$ cat config.mk
export PLATFORM = asap7
export DESIGN_NAME = otg_bus_responder
export DESIGN_NICKNAME = d
export VERILOG_FILES = /design/src/rtl/otg_bus_responder.sv
export SDC_FILE = /design/constraint.sdc
export NUM_CORES = 1
export LEC_CHECK = 0
export ABC_CLOCK_PERIOD_IN_PS = 400
export BUFFER_PORTS_ARGS = -buffer_cell BUFx4_ASAP7_75t_R
export CAP_MARGIN = 20
export CORE_ASPECT_RATIO = 0.7
export CORE_UTILIZATION = 45
export CORNER = BC
export CTS_CLUSTER_DIAMETER = 25
export DETAILED_ROUTE_END_ITERATION = 6
export PLACE_DENSITY = 0.65
export SETUP_SLACK_MARGIN = 5.0
export SLEW_MARGIN = 20
export SYNTH_ARGS = -nofsm -noshare
export SYNTH_HDL_FRONTEND = slang
export SYNTH_SLANG_ARGS = --single-unit
$ cat constraint.sdc
# times in ps, capacitances in fF
create_clock -name clk -period 400 [get_ports clk]
set_input_delay 60 -clock clk [delete_from_list [all_inputs] [get_ports clk]]
set_output_delay 60 -clock clk [all_outputs]
set_load 5 [all_outputs]
$ cat src/rtl/otg_bus_responder.sv
// OTG parallel-bus responder: command/data register file plus RX (bus->local) and TX (local->bus) word FIFOs.
// Define OTG_RESP_IRQ_EN to build INT_STAT/INT_EN and the interrupt outputs; otherwise they are absent.
module otg_bus_responder #(
    parameter int FIFO_DEPTH = 16
) (
    input  logic        clk,
    input  logic        reset,
    input  logic        otg_rst_n,
    input  logic [1:0]  otg_addr,
    input  logic        otg_cs_n,
    input  logic        otg_rd_n,
    input  logic        otg_wr_n,
    input  logic [15:0] otg_data_in,
    output logic [15:0] otg_data_out,
    output logic        otg_data_oe,
    output logic        otg_int0,
    output logic        otg_int1,
    output logic [15:0] rx_data,
    output logic        rx_valid,
    input  logic        rx_ready,
    input  logic [15:0] tx_data,
    input  logic        tx_valid,
    output logic        tx_ready
);
    // state   | meaning
    // S_IDLE  | no access in progress, waiting for a strobe fall with CS low
    // S_READ  | driving read data until synced RD_N rises
    // S_WRITE | sampling write data until synced WR_N rises, then commit
    typedef enum logic [1:0] {S_IDLE = 2'd0, S_READ = 2'd1, S_WRITE = 2'd2} state_t;

    localparam int AW = $clog2(FIFO_DEPTH);
    localparam int CW = AW + 1;
    localparam logic [CW-1:0] FULL_CNT = CW'(FIFO_DEPTH);

    logic unused_addr1;
    assign unused_addr1 = otg_addr[1];

    logic [1:0] rstn_sync_q;
    logic       rst;

    always_ff @(posedge clk) begin
        if (reset) rstn_sync_q <= 2'b11;
        else       rstn_sync_q <= {rstn_sync_q[0], otg_rst_n};
    end
    assign rst = reset | ~rstn_sync_q[1];

    // Strobe syncs reset low so a strobe only counts as high once really sampled high.
    logic [1:0]  cs_sync_q, rd_sync_q, wr_sync_q, a0_sync_q;
    logic        rd_prev_q, wr_prev_q, armed_q;
    logic [15:0] d_meta_q, d_sync_q;
    logic        cs_s, rd_s, wr_s, a0_s;

    always_ff @(posedge clk) begin
        if (rst) begin
            cs_sync_q <= 2'b11;
            rd_sync_q <= 2'b00;
            wr_sync_q <= 2'b00;
            rd_prev_q <= 1'b0;
            wr_prev_q <= 1'b0;
            armed_q   <= 1'b0;
        end else begin
            cs_sync_q <= {cs_sync_q[0], otg_cs_n};
            rd_sync_q <= {rd_sync_q[0], otg_rd_n};
            wr_sync_q <= {wr_sync_q[0], otg_wr_n};
            rd_prev_q <= rd_sync_q[1];
            wr_prev_q <= wr_sync_q[1];
            if (rd_sync_q[1] && wr_sync_q[1]) armed_q <= 1'b1;
        end
    end

    always_ff @(posedge clk) begin
        a0_sync_q <= {a0_sync_q[0], otg_addr[0]};
        d_meta_q  <= otg_data_in;
        d_sync_q  <= d_meta_q;
    end

    assign cs_s = cs_sync_q[1];
    assign rd_s = rd_sync_q[1];
    assign wr_s = wr_sync_q[1];
    assign a0_s = a0_sync_q[1];

    logic start_rd, start_wr, rd_rise, wr_rise;
    assign start_rd = armed_q & ~cs_s & rd_prev_q & ~rd_s;
    assign start_wr = armed_q & ~cs_s & wr_prev_q & ~wr_s;
    assign rd_rise  = ~rd_prev_q & rd_s;
    assign wr_rise  = ~wr_prev_q & wr_s;

    state_t      state_q;
    logic        addr0_q, buf_rd_q, tx_was_empty_q;
    logic [15:0] wdata_q, scratch_q, dout_q, rd_val_d;
    logic [3:0]  idx_q, stat_q, en_q;
    logic        oe_q;

    logic [15:0]   rx_mem [FIFO_DEPTH];
    logic [15:0]   tx_mem [FIFO_DEPTH];
    logic [AW-1:0] rx_wr_ptr_q, rx_rd_ptr_q, tx_wr_ptr_q, tx_rd_ptr_q;
    logic [CW-1:0] rx_cnt_q, rx_cnt_d, tx_cnt_q, tx_cnt_d;
    logic          rx_full, tx_empty, tx_full;
    logic          wr_commit, data_wr, bus_buf_rd, rx_push, rx_push_ok, rx_pop_ok;
    logic          tx_push_ok, tx_pop_ok;

    assign rx_full  = (rx_cnt_q == FULL_CNT);
    assign tx_full  = (tx_cnt_q == FULL_CNT);
    assign tx_empty = (tx_cnt_q == '0);

    assign wr_commit  = (state_q == S_WRITE) & wr_rise;
    assign data_wr    = wr_commit & ~addr0_q;
    assign bus_buf_rd = (state_q == S_READ) & rd_rise & buf_rd_q;
    assign rx_push    = data_wr & (idx_q == 4'd4);
    assign rx_push_ok = rx_push & ~rx_full;
    assign rx_pop_ok  = rx_valid & rx_ready;
    assign tx_push_ok = tx_valid & ~tx_full;
    assign tx_pop_ok  = bus_buf_rd & ~tx_was_empty_q;

    always_comb begin
        rd_val_d = '0;
        if (a0_s) begin
            rd_val_d = {12'h000, idx_q};
        end else begin
            case (idx_q)
                4'd0:    rd_val_d = {12'h000, stat_q};
                4'd1:    rd_val_d = {12'h000, en_q};
                4'd2:    rd_val_d = 16'(rx_cnt_q);
                4'd3:    rd_val_d = 16'(tx_cnt_q);
                4'd4:    rd_val_d = tx_empty ? 16'h0000 : tx_mem[tx_rd_ptr_q];
                4'd5:    rd_val_d = scratch_q;
                default: rd_val_d = '0;
            endcase
        end
    end

    always_ff @(posedge clk) begin
        if (rst) begin
            state_q        <= S_IDLE;
            addr0_q        <= 1'b0;
            buf_rd_q       <= 1'b0;
            tx_was_empty_q <= 1'b0;
            wdata_q        <= '0;
            scratch_q      <= '0;
            idx_q          <= '0;
            dout_q         <= '0;
            oe_q           <= 1'b0;
        end else begin
            case (state_q)
                S_IDLE: begin
                    if (start_rd) begin
                        state_q        <= S_READ;
                        addr0_q        <= a0_s;
                        buf_rd_q       <= ~a0_s & (idx_q == 4'd4);
                        tx_was_empty_q <= tx_empty;
                        dout_q         <= rd_val_d;
                        oe_q           <= 1'b1;
                    end else if (start_wr) begin
                        state_q <= S_WRITE;
                        addr0_q <= a0_s;
                        wdata_q <= d_sync_q;
                    end
                end
                S_READ: begin
                    if (rd_rise) begin
                        state_q <= S_IDLE;
                        oe_q    <= 1'b0;
                        dout_q  <= '0;
                    end
                end
                S_WRITE: begin
                    if (wr_rise) begin
                        state_q <= S_IDLE;
                        if (addr0_q)                idx_q     <= wdata_q[3:0];
                        else if (idx_q == 4'd5)     scratch_q <= wdata_q;
                    end else begin
                        wdata_q <= d_sync_q;
                    end
                end
                default: state_q <= S_IDLE;
            endcase
        end
    end

    assign otg_data_out = dout_q;
    assign otg_data_oe  = oe_q;

    assign rx_cnt_d = rx_cnt_q + CW'(rx_push_ok) - CW'(rx_pop_ok);
    assign tx_cnt_d = tx_cnt_q + CW'(tx_push_ok) - CW'(tx_pop_ok);

    always_ff @(posedge clk) begin
        if (rx_push_ok) rx_mem[rx_wr_ptr_q] <= wdata_q;
        if (tx_push_ok) tx_mem[tx_wr_ptr_q] <= tx_data;
    end

    always_ff @(posedge clk) begin
        if (rst) begin
            rx_wr_ptr_q <= '0;
            rx_rd_ptr_q <= '0;
            rx_cnt_q    <= '0;
            tx_wr_ptr_q <= '0;
            tx_rd_ptr_q <= '0;
            tx_cnt_q    <= '0;
        end else begin
            if (rx_push_ok) rx_wr_ptr_q <= rx_wr_ptr_q + 1'b1;
            if (rx_pop_ok)  rx_rd_ptr_q <= rx_rd_ptr_q + 1'b1;
            if (tx_push_ok) tx_wr_ptr_q <= tx_wr_ptr_q + 1'b1;
            if (tx_pop_ok)  tx_rd_ptr_q <= tx_rd_ptr_q + 1'b1;
            rx_cnt_q <= rx_cnt_d;
            tx_cnt_q <= tx_cnt_d;
        end
    end

    assign rx_data  = rx_mem[rx_rd_ptr_q];
    assign rx_valid = (rx_cnt_q != '0);
    assign tx_ready = ~tx_full;

`ifdef OTG_RESP_IRQ_EN
    logic [3:0] stat_set, stat_clr, stat_d;

    // A set event wins over a W1C of the same bit in the same cycle.
    always_comb begin
        stat_set = {bus_buf_rd & tx_was_empty_q,
                    rx_push & rx_full,
                    (tx_cnt_q == '0) & (tx_cnt_d != '0),
                    (rx_cnt_d == FULL_CNT) & (rx_cnt_q != FULL_CNT)};
        stat_clr = (data_wr && idx_q == 4'd0) ? wdata_q[3:0] : 4'h0;
        stat_d   = (stat_q & ~stat_clr) | stat_set;
    end

    always_ff @(posedge clk) begin
        if (rst) begin
            stat_q <= '0;
            en_q   <= '0;
        end else begin
            stat_q <= stat_d;
            if (data_wr && idx_q == 4'd1) en_q <= wdata_q[3:0];
        end
    end

    assign otg_int0 = |(stat_q[1:0] & en_q[1:0]);
    assign otg_int1 = |(stat_q[3:2] & en_q[3:2]);
`else
    assign stat_q   = '0;
    assign en_q     = '0;
    assign otg_int0 = 1'b0;
    assign otg_int1 = 1'b0;
`endif

endmodule

# Yosys cells after proc, flatten, opt, wreduce, memory -nomap -nowiden
# Memory sizes are Yosys's and may differ from the RTL's. A register that Yosys moved wholly into a read port is not among the register bits.
# Cells that the tools add are included.
# totals
regBits,129
ramBits,512
in_bits,42
n_memories,2
# classes
n_addsub,8
n_eq_ne,15
muxes,28
bitwise_logic,29
reduce_logical,14
# mem_list
memory,depth,word_bits,rd,rd_ports_with_merged_regs,wr,line_no,text
rx_mem,16,16,1,1,1,94,logic [15:0] rx_mem [FIFO_DEPTH];
tx_mem,16,16,1,1,1,95,logic [15:0] tx_mem [FIFO_DEPTH];
# op_table
op,count
2-to-1 mux 16 bit,7
one-hot mux 16 bit (2 select lines),2
one-hot mux 16 bit (4 select lines),1
bitwise AND 1 bit,17
"adder 4 x 1 -> 4 bit, second input constant",4
2-to-1 mux 4 bit,4
"!= test 2 bit, second input constant",6
inverter 1 bit,11
adder 5 x 1 -> 5 bit,2
"equality test 5 bit, second input constant",2
subtractor 5 x 1 -> 5 bit,2
AND reduction 3 bit,3
"equality test 4 x 2 -> 1 bit, second input constant",2
"equality test 4 x 3 -> 1 bit, second input constant",2
2-to-1 mux 1 bit,8
2-to-1 mux 2 bit,4
AND reduction 4 bit,2
one-hot mux 2 bit (3 select lines),1
nonzero test 2 bit,3
zero test 5 bit,1
nonzero test 5 bit,1
AND reduction 2 bit,2
"!= test 3 bit, second input constant",1
"equality test 2 x 1 -> 1 bit, second input constant",1
5 further kinds,5

# Longest topological paths before layout
# Gate-level depths: netlist (run 1).
# depth
ltp_word,8
depth_mapped,13
mapped_depth_nobuf,11

# Worst setup path before layout (run 1)
# Ideal clock, no wire load.
# synth_timing
kind,reg2reg
from,reg state_q[0]
to,reg rx_cnt_q[4]
t_arrival_ps,289.5
required_ps,385.0
path_slack_ps,95.5
path_stages_with_launch,14
period_less_slack_ps,304.5
cell_sequence,DFFHQNx1 INVx2 OR5x1 BUFx3 BUFx3 OR4x1 NAND2x1 AND2x2 FAx1 OR4x1 INVx1 AO21x1 XNOR2x2 AND2x2
# synth_via
elab_chain_len,7
# synth_lines
item,line_no,text
start: declaration,88,state_t state_q;
start signal: assignment,134,state_q <= S_IDLE;
start signal: assignment,147,state_q <= S_READ;
start signal: assignment,154,state_q <= S_WRITE;
equality test 2 bit,106,assign wr_commit = (state_q == S_WRITE) & wr_rise;
bitwise AND 1 bit,106,
bitwise AND 1 bit,107,assign data_wr = wr_commit & ~addr0_q;
bitwise AND 1 bit,109,assign rx_push = data_wr & (idx_q == 4'd4);
bitwise AND 1 bit,110,assign rx_push_ok = rx_push & ~rx_full;
adder 5 x 1 -> 5 bit,183,assign rx_cnt_d = rx_cnt_q + CW'(rx_push_ok) - CW'(rx_pop_ok);
subtractor 5 x 1 -> 5 bit,183,
end signal: assignment,204,rx_cnt_q <= rx_cnt_d;
end: declaration,97,"logic [CW-1:0] rx_cnt_q, rx_cnt_d, tx_cnt_q, tx_cnt_d;"
# No other way between the ends.
# A chain may end at the register's enable or synchronous reset.

==> summary.md, run 1 <==
| Metric | Value |
|---|---|
| Status | finished with violations |
| Failing checks | negative setup slack |
| Simple-Gate Fraction of Synth Area | between 20% and 30% |
| Sw Share | a little over a quarter |
| Synthesized-area fraction occupied by adder cells | 0.0944% |
| Layout cell share with drive strength beyond 1 | 30.7% |
| Clock latency on the worst-skew pair | 76 ps |
| Hold WS | ~7.8 ps |
| Worst path required time | around 340 ps |
| Final wirelength | 8700 um |
| Starting Density | between 40% and 50% |
| Yosys warns | 1 |
| Largest net degree at the start of global routing | 105 |
| CTS sink cnt | approximately 650 |
| Area growth syn-to-layout | 3.36% |
| Comb pwr share | 17.8% |
| Average wire per standard cell | 2.46 um |
| Crit end category | output port |
| I/O pin count | 79 |
| Worst Max-Slew Pin Slew | 286 ps |
| Gr usage total | 9.24% |
| H-tree depth | 2 |
| DRC marker count from the first detailed-route iteration | 765 |
| MaxCap Viol Count | 0 |
| Startpoint class of the critical path | register |
| Ant. Diodes | 0 |
| Cell area after synthesis | 432 sq um |
| M4 GRT Util | 2.47% |
| # rows | 95 |
| CTS Root Cell | BUFx8 |
| GRT busiest layer | M2 |
| Vias in the first global route | 23,200 |
| Final hold violations | 0 |
| Mean cell area of the mapped netlist | 0.129 sq um |
| Final net count | ~3,300 |
| Fill cell count | 4,680 |
| Worst Skew | 8.71 ps |
| GR Overflow Total | 0 |
| Final worst-path cycle share | 102% |
| Port Buffers | 75 |
| Pleak | 318 nW |
| RSZ-0062 raised after global routing | false |
| Complex-gate fraction of the synthesized area | 23.8% |
| Final Slew Violations | 0 |
| Gp weighted congestion | about 0.56 |
| Seq/Total Area, Yosys | 43.8% |
| Clk buf depth | 3 |
| CTS buffer count | 34 |
| Main synth FF type | DFFHQNx1 |
| CP Class | register to output port |
| Hpwl dp | 5530 um |
| Psw | between 1 and 1.5 mW |
| Die ar. | between 1000 and 1500 sq um |
| Residual DRC | 0 |
| Post-route setup slack | -8.15 ps |
| Fraction of power consumed by the clock network | 32.7% |
| Pwr Density | around 13,000 nW/um^2 |
| Slew Limit Headroom | 10.6% |
| Netlist cell types | 37 |
| P_int | 4.16 mW |
| CP arrival | 348 ps |
| Global-route wire length before repair | 13,000 um |
| #FFs+latches synth | 649 |
| Fin util | 47.1% |
| Die Y-Extent | 27.9 um |
| Flop pwr share | 49.5% |
| Chip Width | 39.0 um |
| Crit path max fanout | 99 |
| Largest family of logic cells by synthesized area | compound AO/OA/AOI/OAI gates |
| Core Box Area | ~950 sq um |
| Min-Delay Path Class | input pin to register |
| Worst-path clk slew | 16 ps |
| Global routing usage on M3 | 15.2% |
| Worst vdd ir | 5470 uV |
| Via count | 28,000 |
| Post-synthesis xor/xnor area fraction | less than 1% |
| Antenna viol nets, final | 0 |
| Synth Instances | 3,352 |
| Fmax | 2450 MHz |
| M2 Usage GRT | 26.9% |
| Detailed-route vias per instance | between 7 and 8 |
| CTS tree | done |
| Final setup fails | 3 |
| Ys async rst share | 0% |
| DRT Pass-1 Iters | 4 |
| Fin crit period | 408 ps |
repair_timing:
action	4_1_cts	5_1_grt
pin swaps	0	10
hold buffers	37	0
setup buffers	1	3
gates resized for setup	1	1
setup endpoints to repair	15	11
endpoints found under the hold margin	20	0
cell usage in the layout, fill, tap and decap left out, drive strengths merged, types with 23 or more instances in the layout:
| cell | instances |
|---|---|
| AO21 | 282 |
| NAND2 | 591 |
| OA21 | 382 |
| OR3 | 108 |
| NOR2 | 180 |
| AND3 | 52 |
| OA211 | 243 |
| INV | 318 |
| DFFHQN | 649 |
| OR2 | 23 |
| BUF | 231 |
| AND2 | 77 |
| OAI21 | 26 |
| OR5 | 26 |
power by group through the flow:
stage,Sequential [mW],Clock (mW),Combinational [mW]
finish,2.80,1.85,1.01
global route,2.81,1.94,1.05
CTS,2.81,1.87,1.00
detailed placement,2.89,0,0.986
global placement,2.89,0,0.984
floorplan,2.86,0,0.911
sequential cells by signal (all words and copies together), names as in the netlist, 5 cells and up, named ones only:
register,cells
rx_mem,256
scratch_q,16
wdata_q,16
d_meta_q,16
d_sync_q,16
tx_mem,256
tx_cnt_q,5
otg_data_out,16
rx_cnt_q,5
per-layer routing:
| layer | wire, um | vias to the layer above |
|---|---|---|
| M5 | 129 | 0 |
| M1 | - | 11000 |
| M6 | 0 | 0 |
| M4 | 857 | 143 |
| M7 | 0 | - |
| M2 | 4200 | 15600 |
| M3 | 3510 | 1314 |
critical path: stages, from the launching register on:
cell and delay [ps]:
DFFHQNx3 65, BUFx24 31, OA211x2 52, OR3x1 21, AND3x1 12, AO21x1 16, BUFx4 22
area by class of cell:
| type | count | area (sq um) | area share, % |
|---|---|---|---|
| clock buffers | 49 | 13.2 | 2.95 |
| repair buffers | 182 | 18.1 | 4.05 |
| clock inverters | 11 | 2.04 | 0.457 |
| inverters | 311 | 13.7 | 3.06 |
| multi-input cells | 2099 | 204 | 45.5 |
| tie cells | 2 | 0.0875 | 0.0196 |
| flip-flops and latches | 649 | 189 | 42.4 |
| well taps | 238 | 6.94 | 1.55 |
stage by stage:
stage               setup WS (ps)  TNS (ps)  std cells  cell area (sq um)  total power, mW
finish                      -8.15     -15.4       3541                447             5.66
global placement             69.4         0       3440                429             3.88
floorplan                    95.5         0       3353                432             3.77
CTS                          10.9         0       3538                447             5.68
global route                 6.27         0       3541                447             5.80
detailed placement           69.4         0       3440                429             3.88
cell families (layout without fill, tap and decap cells):
logic type | after synthesis | in the layout
other | 1 | 2
AO/OA/AOI/OAI | 984 | 984
buffers and inverters | 603 | 553
adder cells (fa/ha/maj) | 2 | 2
XOR/XNOR | 15 | 15
AND/OR/NAND/NOR | 1098 | 1098
flip-flops | 649 | 649
Yosys cell counts, types with 42 or more instances:
library cell / count / share of area (%)
AND2x2: 77 / 1.6
AND3x1: 52 / 1.1
AO21x1: 282 / 5.7
BUFx2: 205 / 3.5
BUFx3: 42 / 0.85
DFFHQNx1: 649 / 44
INVx1: 309 / 3.1
NAND2x1: 591 / 12
NOR2x1: 180 / 3.6
OA211x2: 243 / 6.6
OA21x2: 382 / 9.0
OR3x1: 108 / 2.2
worst paths after layout:
| check | end | cells after the start | slack (ps) | from |
|---|---|---|---|---|
| setup / recovery | rx_data[4] | 6 | -8 | register |
| hold / removal | rstn_sync_q[0] | 2 | 8 | otg_rst_n |
| setup reg to reg | otg_data_out[14] | 5 | 79 | register |
| hold reg to reg | d_sync_q[12] | 1 | 24 | d_meta_q[12] |
Note: power is estimated with default switching activity, not from simulation.
==> inputs of run 2 (changes only) <==
ABC_CLOCK_PERIOD_IN_PS = 370   (was 400)
PLACE_DENSITY = 0.67   (was 0.65)
clock period = 370 ps   (was 400 ps; I/O delays follow)
==> run 2 against run 1 <==
Effect of this change:
- the flow now finishes without violations
- combinational power grew 9.9%
- cell area grew 0.42%
- non-clock buffer count grew 15
- power grew 8.6%
- worst setup slack gained 25 ps
- largest cell class unchanged
==> summary.md, run 2 (synthesis gave the netlist of run 1 again) <==
| Metric | Value |
|---|---|
| Status | complete, no violations |
| Core Box Area | between 900 and 1000 sq um |
| Final hold violations | 0 |
| Clock latency on the worst-skew pair | 74 ps |
| Fin crit period | 354 ps |
| Final setup fails | 0 |
| Sw Share | 26.3% |
| DRT Pass-1 Iters | 6 |
| Flop pwr share | 49.2% |
| Via count | 28,100 |
| Detail Route M3 WL | 3590 um |
| CP arrival | 298 ps |
| Post-route setup slack | 16.5 ps |
| Startpoint class of the critical path | register |
| Worst Skew | 8.26 ps |
| Gp weighted congestion | around 0.55 |
| Final wirelength | roughly 8800 um |
| Vias in the first global route | 23,500 |
| Residual DRC | 0 |
| Die ar. | 1090 sq um |
| Global-route wire length before repair | about 13,000 um |
| Crit end category | output port |
| Routed wl M4 | between 900 and 1000 um |
| Worst Max-Slew Pin Slew | 172 ps |
| M2 wire length | around 4200 um |
| Port Buffers | 75 |
| Hold WS | 7.56 ps |
| P_int | between 4 and 5 mW |
| Fmax | 2830 MHz |
| CTS sink cnt | 649 |
| # rows | 95 |
| Comb pwr share | 18.1% |
| Pwr Density | 13,700 nW/um^2 |
| Psw | approximately 1.6 mW |
| Largest net degree at the start of global routing | 71 |
| I/O pin count | 79 |
| Average wire per standard cell | 2.49 um |
| Design area | 449 sq um |
| Worst vdd ir | 5580 uV |
| Top layer in use | M6 |
| Final worst-path cycle share | a little over nine tenths |
| Hpwl dp | about 5600 um |
| CTS tree | done |
| Power Total | 6.15 mW |
| Die Y-Extent | 27.9 um |
| Regs by FF count | rx_mem (256), tx_mem (256) |
| Fraction of power consumed by the clock network | 32.7% |
| Worst R2R Setup Slack | a little over 60 ps |
| RSZ-0062 raised after global routing | false |
| Gr usage total | 9.46% |
| Final Slew Violations | 0 |
| Chip Width | slightly below 40 um |
| DRC marker count from the first detailed-route iteration | roughly 650 |
| H-tree depth | 2 |
| CP Class | register to output port |
| Commonest non-fill, non-tap cell in the layout | DFFHQNx1 |
| MaxCap Viol Count | 0 |
| Slew Limit Headroom | 46.1% |
| Min-Delay Path Class | input pin to register |
| Area growth syn-to-layout | 3.79% |
| GR Overflow Total | 0 |
| Worst-path clk slew | approximately 22 ps |
| Clk buf depth | 3 |
| Post-place instance area | 430 sq um |
| Final net count | roughly 3,300 |
| Layout cell share with drive strength beyond 1 | a little over 30% |
| Pre-CTS WS | 53.7 ps |
| Ant. Diodes | 0 |
| CTS buffer count | 34 |
| Worst path required time | 315 ps |
| Pleak | 321 nW |
| Setup TNS | 0 ps |
| Detailed-route vias per instance | slightly below 8 |
| Starting Density | 45.6% |
| Crit path max fanout | 59 |
| CTS Root Cell | BUFx8 |
| Commonest non-fill, non-tap cells in the layout | 646 x DFFHQNx1, 591 x NAND2x1, 382 x OA21x2, 307 x INVx1, 282 x AO21x1 |
| Antenna viol nets, final | 0 |
-- run 2: cell types whose count changed in the layout (fill, tap and decap cells not counted), sizes merged --
cell and change:
BUF +19, INV -4, CKINVDC +1
-- run 2: through the flow --
step | utilization, % | instances
2_1_floorplan | - | 3353
3_3_place_gp | 45.3 | 3452
3_5_place_dp | 45.3 | 3452
4_1_cts | 47.3 | 3557
5_1_grt | 47.3 | 3557
6_report | 47.3 | 3557
-- run 2: worst paths after layout --
| kind | startpoint | to | cells past startpoint |
|---|---|---|---|
| worst max-delay path | register | rx_data[14] | 6 |
| worst min-delay path | tx_data[1] | tx_mem[6][1] | 2 |
| worst max register to register | register | otg_data_out[15] | 5 |
| worst min register to register | d_meta_q[9] | d_sync_q[9] | 1 |
-- run 2: layout make-up --
| type | count | area, sq um |
|---|---|---|
| multi-input cells | 2099 | 204 |
| inverters | 311 | 13.7 |
| well taps | 238 | 6.94 |
| repair buffers | 197 | 19.8 |
| clock buffers | 53 | 13.5 |
| tie cells | 2 | 0.0875 |
| fillers | 4713 | 500 |
| flip-flops and latches | 649 | 189 |
| clock inverters | 8 | 1.98 |
-- run 2: routing by layer --
metal / vias to the layer above / track usage, %
M2: 15600 / 27.1
M7: - / 0
M3: 1367 / 15.7
M1: 11000 / -
M6: 0 / 0
M4: 136 / 2.76
M5: 2 / 1.18
-- run 2: power groups by stage --
stage	Combinational (mW)	Clock (mW)	Sequential, mW
2_1_floorplan	0.985	0	3.09
3_3_place_gp	1.06	0	3.14
3_5_place_dp	1.06	0	3.14
4_1_cts	1.11	2.03	3.03
5_1_grt	1.16	2.10	3.03
6_report	1.11	2.01	3.03
-- run 2: what timing repair did --
item / in CTS / in global routing
endpoints found under the setup margin: 16 / 0
hold buffers: 38 / 0
setup buffers: 6 / 0
resized for setup: 1 / 0
hold endpoints to repair: 21 / 0
-- run 2: worst max-delay path, cell delays in order (launching register included) --
cell and delay [ps]:
DFFHQNx2 51, BUFx6f 26, OA211x2 49, OA21x2 17
AO21x1 18, AO21x1 16, BUFx4 22
==> inputs of run 3 (changes only) <==
PLACE_DENSITY = 0.68   (was 0.67)
==> run 3 against run 2 <==
Effect of this change:
- via count about the same
- wire length decreased by 1.3%
- first-iteration DRC count decreased by 9.2%
- sequential cell count unchanged
- combinational power about the same
- cell area about the same
- critical endpoint is now rx_data[13]
- non-clock buffer count increased by 3
- clock power decreased by 2%
- largest power group unchanged
- global-route usage decreased by 0.16 points
- highest routed layer is now M5
==> summary.md, run 3 (synthesis gave the netlist of run 1 again) <==
| Metric | Value |
|---|---|
| MaxCap Viol Count | 0 |
| CTS tree | done |
| Global-route wire length before repair | 13,200 um |
| Fill cell count | 4,748 |
| DRC marker count from the first detailed-route iteration | 592 |
| CTS buffer count | 34 |
| Final hold violations | 0 |
| H-tree depth | 2 |
| Chip Width | between 30 and 40 um |
| Detailed-route vias per instance | 7.89 |
| Hold_sp | otg_cs_n |
| Die Y-Extent | 27.9 um |
| CTS sink cnt | 649 |
| Post-route setup slack | 4.97 ps |
| RSZ-0062 raised after global routing | true |
| CTS Root Cell | BUFx8 |
| Fin crit period | 365 ps |
| Setup TNS | 0 ps |
| Worst vdd ir | 5380 uV |
| Area growth syn-to-layout | 3.71% |
| Average wire per standard cell | 2.45 um |
| Ant. Diodes | 0 |
| Pwr Density | 13,600 nW/um^2 |
| Storage element area | 189 sq um |
| Vias in the first global route | 23,600 |
| CP arrival | 310 ps |
| Worst path max stage delay | 50 ps |
| Worst Skew | 8.83 ps |
| Power Total | 6.12 mW |
| RR Endpoint | tx_cnt_q[4] |
| Final net count | 3,341 |
| Crit end category | output port |
| Hpwl dp | 5510 um |
| Worst-path clk slew | about 13 ps |
| Final setup fails | 0 |
| Starting Density | 45.6% |
| Worst path cell trace | BUFx3 -> BUFx24 -> OA211x2 -> OR3x1 -> AND3x1 -> AO21x1 -> BUFx4 |
| Worst Setup EP | rx_data[13] |
| Die ar. | about 1100 sq um |
| Commonest non-fill, non-tap cells in the layout | 646 x DFFHQNx1, 591 x NAND2x1, 382 x OA21x2, 307 x INVx1, 282 x AO21x1 |
| Worst Max-Slew Pin Slew | 164 ps |
| Layout cell share with drive strength beyond 1 | 31.1% |
| Final worst-path cycle share | 98.7% |
| Fmax | 2740 MHz |
| Core Box Area | around 950 sq um |
| Min-Delay Path Class | input pin to register |
| Multi-input gate area | 204 sq um |
| Largest net degree at the start of global routing | 62 |
| Pleak | 321 nW |
| Status | complete, no violations |
| Residual DRC | 0 |
| Port Buffers | 75 |
| I/O pin count | just under 80 |
| Final wirelength | slightly below 9000 um |
| Critical R2R Launch | tx_cnt_q[2] |
| Commonest non-fill, non-tap cell in the layout | DFFHQNx1 |
| # rows | between 90 and 100 |
| Regs by FF count | rx_mem (256), tx_mem (256) |
| Via count | 28,100 |
| Gp weighted congestion | around 0.55 |
| GR Overflow Total | 0 |
| CP Class | register to output port |
| Startpoint class of the critical path | register |
| Slowest-stage cell, CP | DFFHQNx3 |
| Antenna viol nets, final | 0 |
| Worst path required time | 315 ps |
| Pre-CTS WS | 67.7 ps |
| Worst R2R Setup Slack | 70 ps |
| Gr usage total | 9.30% |
| FF-to-FF path depth | 11 |
| Final Slew Violations | 0 |
| Clk buf depth | 3 |
| Slew Limit Headroom | 48.6% |
| DRT Pass-1 Iters | 4 |
| Crit path max fanout | 61 |
| Clock latency on the worst-skew pair | 76 ps |
run 3: changes by cell type in the layout (fill, tap and decap cells not counted), moves of 2 or more:
| cell | previous run | this run |
|---|---|---|
| INVx8 | 0 | 2 |
| BUFx4f | 3 | 6 |
| BUFx6f | 28 | 25 |
| BUFx12f | 0 | 2 |
run 3: critical path, delay by kind of cell, from the launching register on:
family	cells	cell delay [ps]
buffers and inverters	3	62
AOI/OAI and AO/OA	2	59
DFF	1	50
and+or+nand+nor	2	34
run 3: cell type report:
class | instances | share of cell area (%)
multi-input cells | 2099 | 45.4
flip-flops and latches | 649 | 42.2
repair buffers | 200 | 4.51
inverters | 311 | 3.05
clock buffers | 52 | 2.91
well taps | 238 | 1.55
clock inverters | 8 | 0.358
tie cells | 2 | 0.0195
run 3: per-stage QoR:
stage                     instances  area [sq um]  utilization, %  hold slack (ps)
after floorplan                3353           432               -             28.2
after global placement         3450           430            45.3             28.4
after detailed placement       3450           430            45.3             28.4
after CTS                      3558           448            47.2          0.00159
after global routing           3559           448            47.3             1.87
final                          3559           448            47.3             7.95
run 3: metal layers:
| metal | wire, um | GRT usage, % |
|---|---|---|
| M6 | 0 | 0 |
| M3 | 3640 | 15.8 |
| M2 | 4040 | 26.1 |
| M4 | 928 | 2.87 |
| M7 | 0 | 0 |
| M5 | 121 | 1.12 |
run 3: worst min path at each step:
| stage | slack [ps] | endpoint | depth (start not counted) |
|---|---|---|---|
| after floorplan | 28 | a0_sync_q[1] | 1 |
| after global placement | 28 | a0_sync_q[1] | 1 |
| after detailed placement | 28 | d_sync_q[12] | 1 |
| after CTS | 0.002 | d_meta_q[9] | 3 |
| after global routing | 2 | cs_sync_q[0] | 2 |
| final | 8 | cs_sync_q[0] | 2 |
run 3: what timing repair did:
action                     4_1_cts  5_1_grt
gates resized for setup          1        5
cloned                           0        1
hold buffers                    40        0
setup buffers                    8        0
hold endpoints to repair        21        0
pin swaps                        0        8
setup endpoints to repair       16        8
run 3: where the power goes:
part           total (mW)  leakage (nW)  switching, mW  internal, mW
Sequential           3.02          88.6          0.136          2.89
Combinational        1.13           219          0.518         0.614
Clock                1.96          13.7          0.960          1.00
Total                6.12           321           1.61          4.50
